==> src/rtl/ppu_regs_pkg.sv <==
// Shared definitions for the PPU register window: register indices, the VRAM
// access state encoding and the V increment steps.
package ppu_regs_pkg;

  localparam logic [2:0] REG_CTRL0  = 3'd0;
  localparam logic [2:0] REG_STATUS = 3'd2;
  localparam logic [2:0] REG_SCROLL = 3'd5;
  localparam logic [2:0] REG_ADDR   = 3'd6;
  localparam logic [2:0] REG_DATA   = 3'd7;

  typedef enum logic [2:0] {
    IDLE,
    WAIT,
    ALE,
    ACC,
    INC
  } vram_state_e;

  localparam int unsigned INC_1  = 1;
  localparam int unsigned INC_32 = 32;

endpackage

==> src/rtl/ppu_scroll_addr_regs.sv <==
// Scroll/address register file: shared write toggle, T and V address registers,
// fine X, and the V load/increment muxing.
module ppu_scroll_addr_regs
  import ppu_regs_pkg::*;
#(
  parameter int unsigned VW = 15
) (
  input  logic          clk_i,
  input  logic          rst_ni,
  input  logic          wr_en_i,
  input  logic          rd_en_i,
  input  logic [2:0]    rs_i,
  input  logic [7:0]    din_i,
  input  logic          inc_en_i,
  input  logic          inc_32_i,
  output logic [VW-1:0] v_o,
  output logic [2:0]    fine_x_o
);

  logic          toggle_q, toggle_d;
  logic [VW-1:0] t_q, t_d;
  logic [VW-1:0] v_q, v_d;
  logic [2:0]    fine_x_q, fine_x_d;
  logic [VW-1:0] inc_step;

  assign inc_step = inc_32_i ? VW'(INC_32) : VW'(INC_1);

  always_comb begin
    toggle_d = toggle_q;
    t_d      = t_q;
    v_d      = v_q;
    fine_x_d = fine_x_q;

    if (inc_en_i) begin
      v_d = v_q + inc_step;
    end

    // A register load of V is applied after the increment so it takes priority.
    if (wr_en_i) begin
      case (rs_i)
        REG_CTRL0: begin
          t_d[11:10] = din_i[1:0];
        end
        REG_SCROLL: begin
          if (!toggle_q) begin
            t_d[4:0] = din_i[7:3];
            fine_x_d = din_i[2:0];
            toggle_d = 1'b1;
          end else begin
            t_d[14:12] = din_i[2:0];
            t_d[9:5]   = din_i[7:3];
            toggle_d   = 1'b0;
          end
        end
        REG_ADDR: begin
          if (!toggle_q) begin
            t_d[13:8] = din_i[5:0];
            t_d[14]   = 1'b0;
            toggle_d  = 1'b1;
          end else begin
            t_d[7:0] = din_i;
            v_d      = {t_q[VW-1:8], din_i};
            toggle_d = 1'b0;
          end
        end
        default: ;
      endcase
    end

    if (rd_en_i && (rs_i == REG_STATUS)) begin
      toggle_d = 1'b0;
    end
  end

  always_ff @(posedge clk_i or negedge rst_ni) begin
    if (!rst_ni) begin
      toggle_q <= 1'b0;
      t_q      <= '0;
      v_q      <= '0;
      fine_x_q <= 3'd0;
    end else begin
      toggle_q <= toggle_d;
      t_q      <= t_d;
      v_q      <= v_d;
      fine_x_q <= fine_x_d;
    end
  end

  assign v_o      = v_q;
  assign fine_x_o = fine_x_q;

endmodule

==> src/rtl/ppu_vram_access_ctrl.sv <==
// CPU-side VRAM access sequencer: $2007 FSM, read buffer, bus strobes and
// arbitration against rendering fetches.
module ppu_vram_access_ctrl
  import ppu_regs_pkg::*;
#(
  parameter int unsigned AW = 14,
  parameter int unsigned VW = 15
) (
  input  logic          CLK,
  input  logic          n_RES,
  input  logic          reg_stb,
  input  logic [2:0]    RS,
  input  logic          RnW,
  input  logic [7:0]    cpu_din,
  input  logic          I_1_32,
  input  logic          render_req,
  input  logic [7:0]    vram_din,
  output logic [7:0]    cpu_dout,
  output logic [AW-1:0] vram_addr,
  output logic          ale,
  output logic          n_rd,
  output logic          n_wr,
  output logic [7:0]    vram_dout,
  output logic          render_gnt,
  output logic          busy,
  output logic          ovr,
  output logic [2:0]    fine_x,
  output logic [VW-1:0] v_out
);

  vram_state_e   state_q, state_d;
  logic          rd_dir_q, rd_dir_d;
  logic [7:0]    wdata_q, wdata_d;
  logic [7:0]    rd_buf_q, rd_buf_d;
  logic [7:0]    cpu_dout_q, cpu_dout_d;
  logic          ale_q, ale_d;
  logic          n_rd_q, n_rd_d;
  logic          n_wr_q, n_wr_d;
  logic [7:0]    vram_dout_q, vram_dout_d;
  logic [AW-1:0] vram_addr_q, vram_addr_d;
  logic          busy_q, busy_d;
  logic          ovr_q, ovr_d;

  logic          data_stb;
  logic          inc_en;
  logic [VW-1:0] v_cur;

  assign data_stb = reg_stb && (RS == REG_DATA);
  assign inc_en   = (state_q == INC);

  ppu_scroll_addr_regs #(
    .VW(VW)
  ) u_regs (
    .clk_i   (CLK),
    .rst_ni  (n_RES),
    .wr_en_i (reg_stb & ~RnW),
    .rd_en_i (reg_stb & RnW),
    .rs_i    (RS),
    .din_i   (cpu_din),
    .inc_en_i(inc_en),
    .inc_32_i(I_1_32),
    .v_o     (v_cur),
    .fine_x_o(fine_x)
  );

  always_comb begin
    state_d     = state_q;
    rd_dir_d    = rd_dir_q;
    wdata_d     = wdata_q;
    rd_buf_d    = rd_buf_q;
    cpu_dout_d  = cpu_dout_q;
    ale_d       = ale_q;
    n_rd_d      = n_rd_q;
    n_wr_d      = n_wr_q;
    vram_dout_d = vram_dout_q;
    vram_addr_d = vram_addr_q;
    busy_d      = busy_q;
    // A data-port strobe that arrives mid-sequence is discarded and flagged.
    ovr_d       = data_stb & busy_q;

    unique case (state_q)
      IDLE: begin
        if (data_stb) begin
          state_d  = WAIT;
          busy_d   = 1'b1;
          rd_dir_d = RnW;
          wdata_d  = cpu_din;
          if (RnW) begin
            cpu_dout_d = rd_buf_q;
          end
        end
      end
      WAIT: begin
        if (!render_req) begin
          state_d     = ALE;
          ale_d       = 1'b1;
          vram_addr_d = v_cur[AW-1:0];
        end
      end
      ALE: begin
        state_d = ACC;
        ale_d   = 1'b0;
        if (rd_dir_q) begin
          n_rd_d = 1'b0;
        end else begin
          n_wr_d      = 1'b0;
          vram_dout_d = wdata_q;
        end
      end
      ACC: begin
        state_d = INC;
        n_rd_d  = 1'b1;
        n_wr_d  = 1'b1;
        if (rd_dir_q) begin
          rd_buf_d = vram_din;
        end
      end
      INC: begin
        state_d = IDLE;
        busy_d  = 1'b0;
      end
      default: begin
        state_d = IDLE;
      end
    endcase
  end

  always_ff @(posedge CLK or negedge n_RES) begin
    if (!n_RES) begin
      state_q     <= IDLE;
      rd_dir_q    <= 1'b0;
      wdata_q     <= 8'd0;
      rd_buf_q    <= 8'd0;
      cpu_dout_q  <= 8'd0;
      ale_q       <= 1'b0;
      n_rd_q      <= 1'b1;
      n_wr_q      <= 1'b1;
      vram_dout_q <= 8'd0;
      vram_addr_q <= '0;
      busy_q      <= 1'b0;
      ovr_q       <= 1'b0;
    end else begin
      state_q     <= state_d;
      rd_dir_q    <= rd_dir_d;
      wdata_q     <= wdata_d;
      rd_buf_q    <= rd_buf_d;
      cpu_dout_q  <= cpu_dout_d;
      ale_q       <= ale_d;
      n_rd_q      <= n_rd_d;
      n_wr_q      <= n_wr_d;
      vram_dout_q <= vram_dout_d;
      vram_addr_q <= vram_addr_d;
      busy_q      <= busy_d;
      ovr_q       <= ovr_d;
    end
  end

  // Rendering may take the bus only before the CPU sequence commits at ALE.
  assign render_gnt = n_RES & render_req & ((state_q == IDLE) | (state_q == WAIT));

  assign cpu_dout  = cpu_dout_q;
  assign vram_addr = vram_addr_q;
  assign ale       = ale_q;
  assign n_rd      = n_rd_q;
  assign n_wr      = n_wr_q;
  assign vram_dout = vram_dout_q;
  assign busy      = busy_q;
  assign ovr       = ovr_q;
  assign v_out     = v_cur;

endmodule

==> config.mk <==
export PLATFORM = asap7
export DESIGN_NAME = ppu_vram_access_ctrl
export DESIGN_NICKNAME = d
export VERILOG_FILES = /design/src/rtl/ppu_regs_pkg.sv /design/src/rtl/ppu_scroll_addr_regs.sv /design/src/rtl/ppu_vram_access_ctrl.sv
export SDC_FILE = /design/constraint.sdc
export NUM_CORES = 1
export LEC_CHECK = 0
export ABC_CLOCK_PERIOD_IN_PS = 260
export BUFFER_PORTS_ARGS = -buffer_cell BUFx4_ASAP7_75t_R
export CORE_UTILIZATION = 57
export CORNER = BC
export DETAILED_ROUTE_END_ITERATION = 7
export GPL_TIMING_DRIVEN = 0
export PLACE_DENSITY = 0.79
export SKIP_CTS_REPAIR_TIMING = 1
export SYNTH_ARGS = -nofsm -noshare
export SYNTH_HDL_FRONTEND = slang
export SYNTH_HIERARCHICAL = 1
export SYNTH_MINIMUM_KEEP_SIZE = 0
export SYNTH_SLANG_ARGS = --single-unit
==> constraint.sdc <==
# times in ps, capacitances in fF
create_clock -name CLK -period 260 [get_ports CLK]
set_input_delay 52 -clock CLK [delete_from_list [all_inputs] [get_ports CLK]]
set_output_delay 52 -clock CLK [all_outputs]
set_load 2 [all_outputs]
==> results.sh, run 1 <==
export IMPL_ys_flop_type="DFFASRHQNx1"
export IMPL_initial_utilization=0.578
export IMPL_fp_dieArea_um2=153
export IMPL_synthTopCellsByArea="DFFASRHQNx1 (50%), AO21x1 (6.6%), INVx1 (5.3%), OA21x2 (4.5%), AOI21x1 (3.8%)"
export IMPL_cts_sinks=81
export IMPL_grt_overflow=0
export IMPL_power_internal_uw=1550
export IMPL_die_w_um=12.4
export IMPL_dp_final_hpwl_um=919
export IMPL_switchingPower_uw=869
export IMPL_timing_rr_end="u_regs/v_o[12]$_DFF_PN0_"
export IMPL_first_iter_violations=85
export IMPL_yosysTopAreaCellShare=0.502
export IMPL_m3WireLength_um=591
export IMPL_use_m2=0.223
export IMPL_postSynthAreaPerCell_um2=0.145
export IMPL_cts_buffer_depth=2
export IMPL_grt_use_total=0.0970
export IMPL_grt_max_degree=83
export IMPL_grtUsagem4=0.0270
export IMPL_crit_required_ps=295
export IMPL_grt_busiest_layer="M2"
export IMPL_syn2layout_area_growth_pct=25.4
export IMPL_r2r_start="state_q[1]$_DFFE_PN0P_"
export IMPL_insertion_delay_ps=49
export IMPL_max_freq_ghz=3.94
export IMPL_status="complete, no violations"
export IMPL_drive_above_1_share=0.331
export IMPL_path_clk_slew_ps=31
export IMPL_drt_m2_wl_um=420
export IMPL_grt_pass1_wl_um=1900
export IMPL_p_leak_uw=0.0378
export IMPL_vdd_drop_max_mv=13.0
export IMPL_syn_cell_area_um2=61.1
export IMPL_wl_m4_um=121
export IMPL_yosys_warnings=33
export IMPL_ios=79
export IMPL_cp_top_family="simple AND/OR/NAND/NOR gates"
export IMPL_setup_violations=0
export IMPL_crit_fanout=10
export IMPL_period_share=0.975
export IMPL_cts_tree="done"
export IMPL_hp_class="input pin to asynchronous set/reset pin"
export IMPL_timing_worst_setup_path_type="register to register"
export IMPL_crit_chain="BUFx6f -> BUFx3 -> NAND2x1 -> NOR2x1 -> INVx2 -> OR4x2 -> OR5x1 -> XNOR2x1 -> AO21x2"
export IMPL_synth_seq_area_share=0.502
export IMPL_swShare=0.359
export IMPL_worst_path_largest_cell_delay_ps=49
export IMPL_synthDistinctLibCells=36
export IMPL_critPathBufInv=3
export IMPL_maxCapViolations=0
export IMPL_combPwrFrac=0.506
export IMPL_p_per_area_nw_per_um2=31500
export IMPL_rsz0062_at_grt="false"
export IMPL_tightestPinTransition_ps=174
export IMPL_startpoint_type="register"
export IMPL_place_area_um2=74.8
export IMPL_synth_seq_cells=81
export IMPL_drc=0
export IMPL_pwr_share_seq=0.381
export IMPL_yosys_area_top_type="DFFASRHQNx1"
export IMPL_synthCells=422
export IMPL_core_area_um2=106
export IMPL_diodes=0
export IMPL_vias=4352
export IMPL_cts_buffers_inserted=9
export IMPL_io_buffers=78
export IMPL_slew_violations=0
export IMPL_die_height_um=12.4
export IMPL_hold_viol_final=0
export IMPL_viasPerCell=6.45
export IMPL_ff2ff_path_depth=9
export IMPL_synthArstFlopShare=1.00
export IMPL_fill_cells=584
export IMPL_gp_routability_congestion=0.562
export IMPL_r2r_slack_ps=6
export IMPL_cp_arrival_ps=289
export IMPL_use_m3=0.193
export IMPL_fin_ws_ps=6.38
export IMPL_cp_num_cells=9
export IMPL_wl_per_cell_um=1.74
export IMPL_dp_worst_setup_slack_ps=2.23
export IMPL_crit_start="state_q[1]$_DFFE_PN0P_"
export IMPL_grt_pass1_vias=3964
export IMPL_crit_end="u_regs/v_o[12]$_DFF_PN0_"
export IMPL_fin_area_um2=76.6
export IMPL_fin_crit_ps=254
export IMPL_cp_end_kind="register"
export IMPL_ctsRootBufferMaster="BUFx2"
export IMPL_max_slew_margin=0.456
export IMPL_rows=38
export IMPL_routed_wl_um=1180
export IMPL_first_pass_iters=3
export IMPL_ant_nets=0
export IMPL_nets=620
export IMPL_p_clk_frac=0.113
export IMPL_slowest_stage="DFFASRHQNx1"
export IMPL_htreeDepth=3
export IMPL_fin_skew_ps=4.86
export IMPL_final_cell_mix="DFFASRHQNx1 (81), TIEHIx1 (81), BUFx4 (78), INVx1 (74), AO21x1 (46)"
-- sequential cells by signal, summed over array words and instances, names as in the netlist --
| signal | count |
|---|---|
| ale | 1 |
| busy | 1 |
| cpu_dout | 8 |
| n_rd | 1 |
| n_wr | 1 |
| ovr | 1 |
| rd_buf_q | 8 |
| rd_dir_q | 1 |
| state_q | 3 |
| u_regs/fine_x_o | 3 |
| u_regs/t_q | 7 |
| u_regs/toggle_q | 1 |
| u_regs/v_o | 15 |
| vram_addr | 14 |
| vram_dout | 8 |
| wdata_q | 8 |
-- synthesized netlist by cell type, types with 6 or more instances --
master       count
DFFASRHQNx1     81
INVx1           74
AO21x1          46
OA21x2          27
AND3x1          24
AOI21x1         20
NOR2x1          14
NAND2x1         12
AO21x2          11
OR3x1           11
OR5x1           11
AND5x1           9
BUFx3            9
AND2x2           8
BUFx2            8
BUFx6f           8
OAI21x1          6
-- metrics by stage --
| stage | power (uW) | cells | TNS (ps) | utilization | hold slack [ps] |
|---|---|---|---|---|---|
| 6_report | 2420 | 675 | 0 | 0.724 | 20.4 |
| 5_1_grt | 2500 | 675 | 0 | 0.724 | 17.7 |
| 4_1_cts | 2420 | 671 | -8.57 | 0.721 | 20.8 |
| 3_5_place_dp | 2150 | 655 | 0 | 0.706 | 39.6 |
| 3_3_place_gp | 2140 | 655 | 0 | 0.706 | 39.4 |
| 2_1_floorplan | 1770 | 501 | 0 | - | 26.2 |
-- power by group through the flow --
stage,combinational (uW),clock [uW],sequential [uW]
final,1220,274,921
after global routing,1280,289,935
after CTS,1220,276,923
after detailed placement,1210,0,939
after global placement,1200,0,933
after floorplan,852,0,920
-- cells by family after synthesis --
logic type,Yosys count,synth area share
buffers and inverters,104,0.0995
and+or+nand+nor,107,0.172
AOI/OAI and AO/OA,118,0.196
other,2,0.00143
adders and majority gates,1,0.00334
DFF,81,0.502
xor gates and xnor gates,9,0.0248
-- worst min path at each step --
stage / from / slack [ps] / cells past startpoint / to
2_1_floorplan: n_RES / 26 / 0 / n_rd$_DFFE_PN1P_
3_3_place_gp: vram_dout[1]$_DFFE_PN0P_ / 39 / 1 / vram_dout[1]$_DFFE_PN0P_
3_5_place_dp: vram_dout[3]$_DFFE_PN0P_ / 40 / 1 / vram_dout[3]$_DFFE_PN0P_
4_1_cts: cpu_din[5] / 21 / 2 / u_regs/v_o[5]$_DFF_PN0_
5_1_grt: cpu_din[5] / 18 / 2 / u_regs/v_o[5]$_DFF_PN0_
6_report: n_RES / 20 / 1 / cpu_dout[0]$_DFFE_PN0P_
-- metal layers --
layer,share of wire,up-vias
M7,0,-
M6,0,0
M5,0.037,0
M4,0.10,52
M3,0.50,265
M2,0.36,2377
M1,-,1658
-- layout make-up --
cell class / count / area (um2) / area share
Sequential cell: 81 / 30.7 / 0.401
Timing Repair Buffer: 82 / 8.31 / 0.108
Clock inverter: 5 / 0.437 / 0.00571
Multi-Input combinational cell: 235 / 24.2 / 0.316
Tap cell: 76 / 2.22 / 0.0289
Clock buffer: 11 / 1.06 / 0.0139
Buffer: 25 / 2.55 / 0.0333
Tie cell: 81 / 3.54 / 0.0462
Inverter: 79 / 3.54 / 0.0462
No activity file was read; power rests on OpenSTA's default activity.
==> inputs of run 2 (changes only) <==
==> constraint.sdc (replaced) <==
# times in ps, capacitances in fF
create_clock -name CLK -period 260 [get_ports CLK]
set_input_delay 13 -clock CLK [delete_from_list [all_inputs] [get_ports CLK]]
set_output_delay 13 -clock CLK [all_outputs]
set_load 2 [all_outputs]
==> results.sh, run 2 (synthesis gave the netlist of run 1 again) <==
export IMPL_startpoint_type="register"
export IMPL_wl_m4_um=122
export IMPL_r2r_slack_ps=10
export IMPL_rsz0062_at_grt="false"
export IMPL_cts_buffers_inserted=9
export IMPL_nets=639
export IMPL_fin_skew_ps=4.77
export IMPL_drt_m2_wl_um=420
export IMPL_rows=38
export IMPL_cts_sinks=81
export IMPL_die_height_um=12.4
export IMPL_drive_above_1_share=0.351
export IMPL_diodes=0
export IMPL_io_buffers=78
export IMPL_grt_pass1_wl_um=1900
export IMPL_maxCapViolations=0
export IMPL_gp_routability_congestion=0.562
export IMPL_routed_top_layer="M5"
export IMPL_max_freq_ghz=4.00
export IMPL_cp_end_kind="register"
export IMPL_grt_overflow=0
export IMPL_p_per_area_nw_per_um2=31000
export IMPL_ff2ff_path_depth=8
export IMPL_grt_max_degree=83
export IMPL_slew_violations=0
export IMPL_ant_nets=0
export IMPL_fin_area_um2=78.0
export IMPL_power_internal_uw=1550
export IMPL_period_share=0.962
export IMPL_ios=79
export IMPL_status="complete, no violations"
export IMPL_cp_arrival_ps=285
export IMPL_crit_fanout=10
export IMPL_min_to="u_regs/t_q[10]$_DFFE_PN0P_"
export IMPL_swShare=0.360
export IMPL_crit_required_ps=295
export IMPL_path_clk_slew_ps=29
export IMPL_timing_rr_end="u_regs/v_o[12]$_DFF_PN0_"
export IMPL_routed_wl_um=1210
export IMPL_insertion_delay_ps=49
export IMPL_cts_buffer_depth=2
export IMPL_grt_pass1_vias=3964
export IMPL_timing_worst_setup_path_type="register to register"
export IMPL_htreeDepth=3
export IMPL_cts_tree="done"
export IMPL_first_pass_iters=4
export IMPL_fp_dieArea_um2=153
export IMPL_vdd_drop_max_mv=13.0
export IMPL_fin_crit_ps=250
export IMPL_m3WireLength_um=619
export IMPL_combPwrFrac=0.507
export IMPL_initial_utilization=0.578
export IMPL_worst_hold_startpoint="RS[0]"
export IMPL_die_w_um=12.4
export IMPL_largest_reg_flops=15
export IMPL_drc=0
export IMPL_place_area_um2=74.8
export IMPL_hp_class="input pin to register"
export IMPL_dp_final_hpwl_um=919
export IMPL_grt_use_total=0.0970
export IMPL_first_iter_violations=100
export IMPL_switchingPower_uw=870
export IMPL_hold_viol_final=0
export IMPL_syn2layout_area_growth_pct=27.6
export IMPL_final_cell_mix="DFFASRHQNx1 (81), TIEHIx1 (81), BUFx4 (78), INVx1 (74), AO21x1 (46)"
export IMPL_p_leak_uw=0.0385
export IMPL_core_area_um2=106
export IMPL_viasPerCell=6.45
export IMPL_hold_depth=4
export IMPL_vias=4475
export IMPL_p_clk_frac=0.113
export IMPL_ctsRootBufferMaster="BUFx2"
export IMPL_max_slew_margin=0.523
export IMPL_fill_cells=571
export IMPL_fin_ws_ps=9.83
export IMPL_wl_per_cell_um=1.74
export IMPL_pwr_share_seq=0.381
export IMPL_setup_violations=0
export IMPL_r2r_start="state_q[0]$_DFFE_PN0P_"
export IMPL_dp_worst_setup_slack_ps=2.23
export IMPL_tightestPinTransition_ps=153
-- run 2: worst max-delay path by stage --
stage	start	to	slack, ps	cells after the start
CTS	state_q[1]$_DFFE_PN0P_	u_regs/v_o[12]$_DFF_PN0_	-5	9
global placement	state_q[1]$_DFFE_PN0P_	u_regs/v_o[12]$_DFF_PN0_	5	9
finish	state_q[0]$_DFFE_PN0P_	u_regs/v_o[12]$_DFF_PN0_	10	8
floorplan	state_q[1]$_DFFE_PN0P_	u_regs/v_o[12]$_DFF_PN0_	17	9
global route	state_q[0]$_DFFE_PN0P_	u_regs/v_o[12]$_DFF_PN0_	4	8
detailed placement	state_q[1]$_DFFE_PN0P_	u_regs/v_o[12]$_DFF_PN0_	2	9
-- run 2: stage by stage --
stage,power (uW),setup TNS (ps),utilization,std cells,hold WS [ps]
floorplan,1770,0,-,501,-12.8
global placement,2140,0,0.706,655,36.8
detailed placement,2150,0,0.706,655,36.8
CTS,2420,-8.57,0.721,671,-18.2
global route,2500,0,0.737,694,1.44
finish,2420,0,0.737,694,3.27
-- run 2: power by group through the flow --
stage	registers (uW)	logic [uW]	clock network [uW]
global placement	933	1200	0
CTS	923	1220	276
floorplan	920	852	0
global route	935	1280	289
finish	921	1230	273
detailed placement	939	1210	0
-- run 2: final cells by class --
class | instances | area [um2] | area share
repair buffers | 102 | 9.75 | 0.125
clock buffers | 11 | 1.06 | 0.0136
inverters | 79 | 3.54 | 0.0454
plain buffers | 24 | 2.46 | 0.0316
tie cells | 81 | 3.54 | 0.0454
well taps | 76 | 2.22 | 0.0284
flip-flops and latches | 81 | 30.7 | 0.394
multi-input cells | 235 | 24.2 | 0.311
clock inverters | 5 | 0.437 | 0.00561
-- run 2: routing by layer --
| layer | vias up | global-route usage |
|---|---|---|
| M6 | 0 | 0 |
| M5 | 0 | 0.0350 |
| M4 | 53 | 0.0270 |
| M3 | 272 | 0.193 |
| M2 | 2454 | 0.223 |
| M1 | 1696 | - |
| M7 | - | 0 |
-- run 2: worst max-delay path, cell delays in order (launching register included) --
cell         delay, ps
DFFASRHQNx1         54
BUFx2               28
NAND2x1             13
NOR2x1              16
INVx2               15
OR4x2               41
OR5x1               38
XNOR2x1             12
AO21x2              17
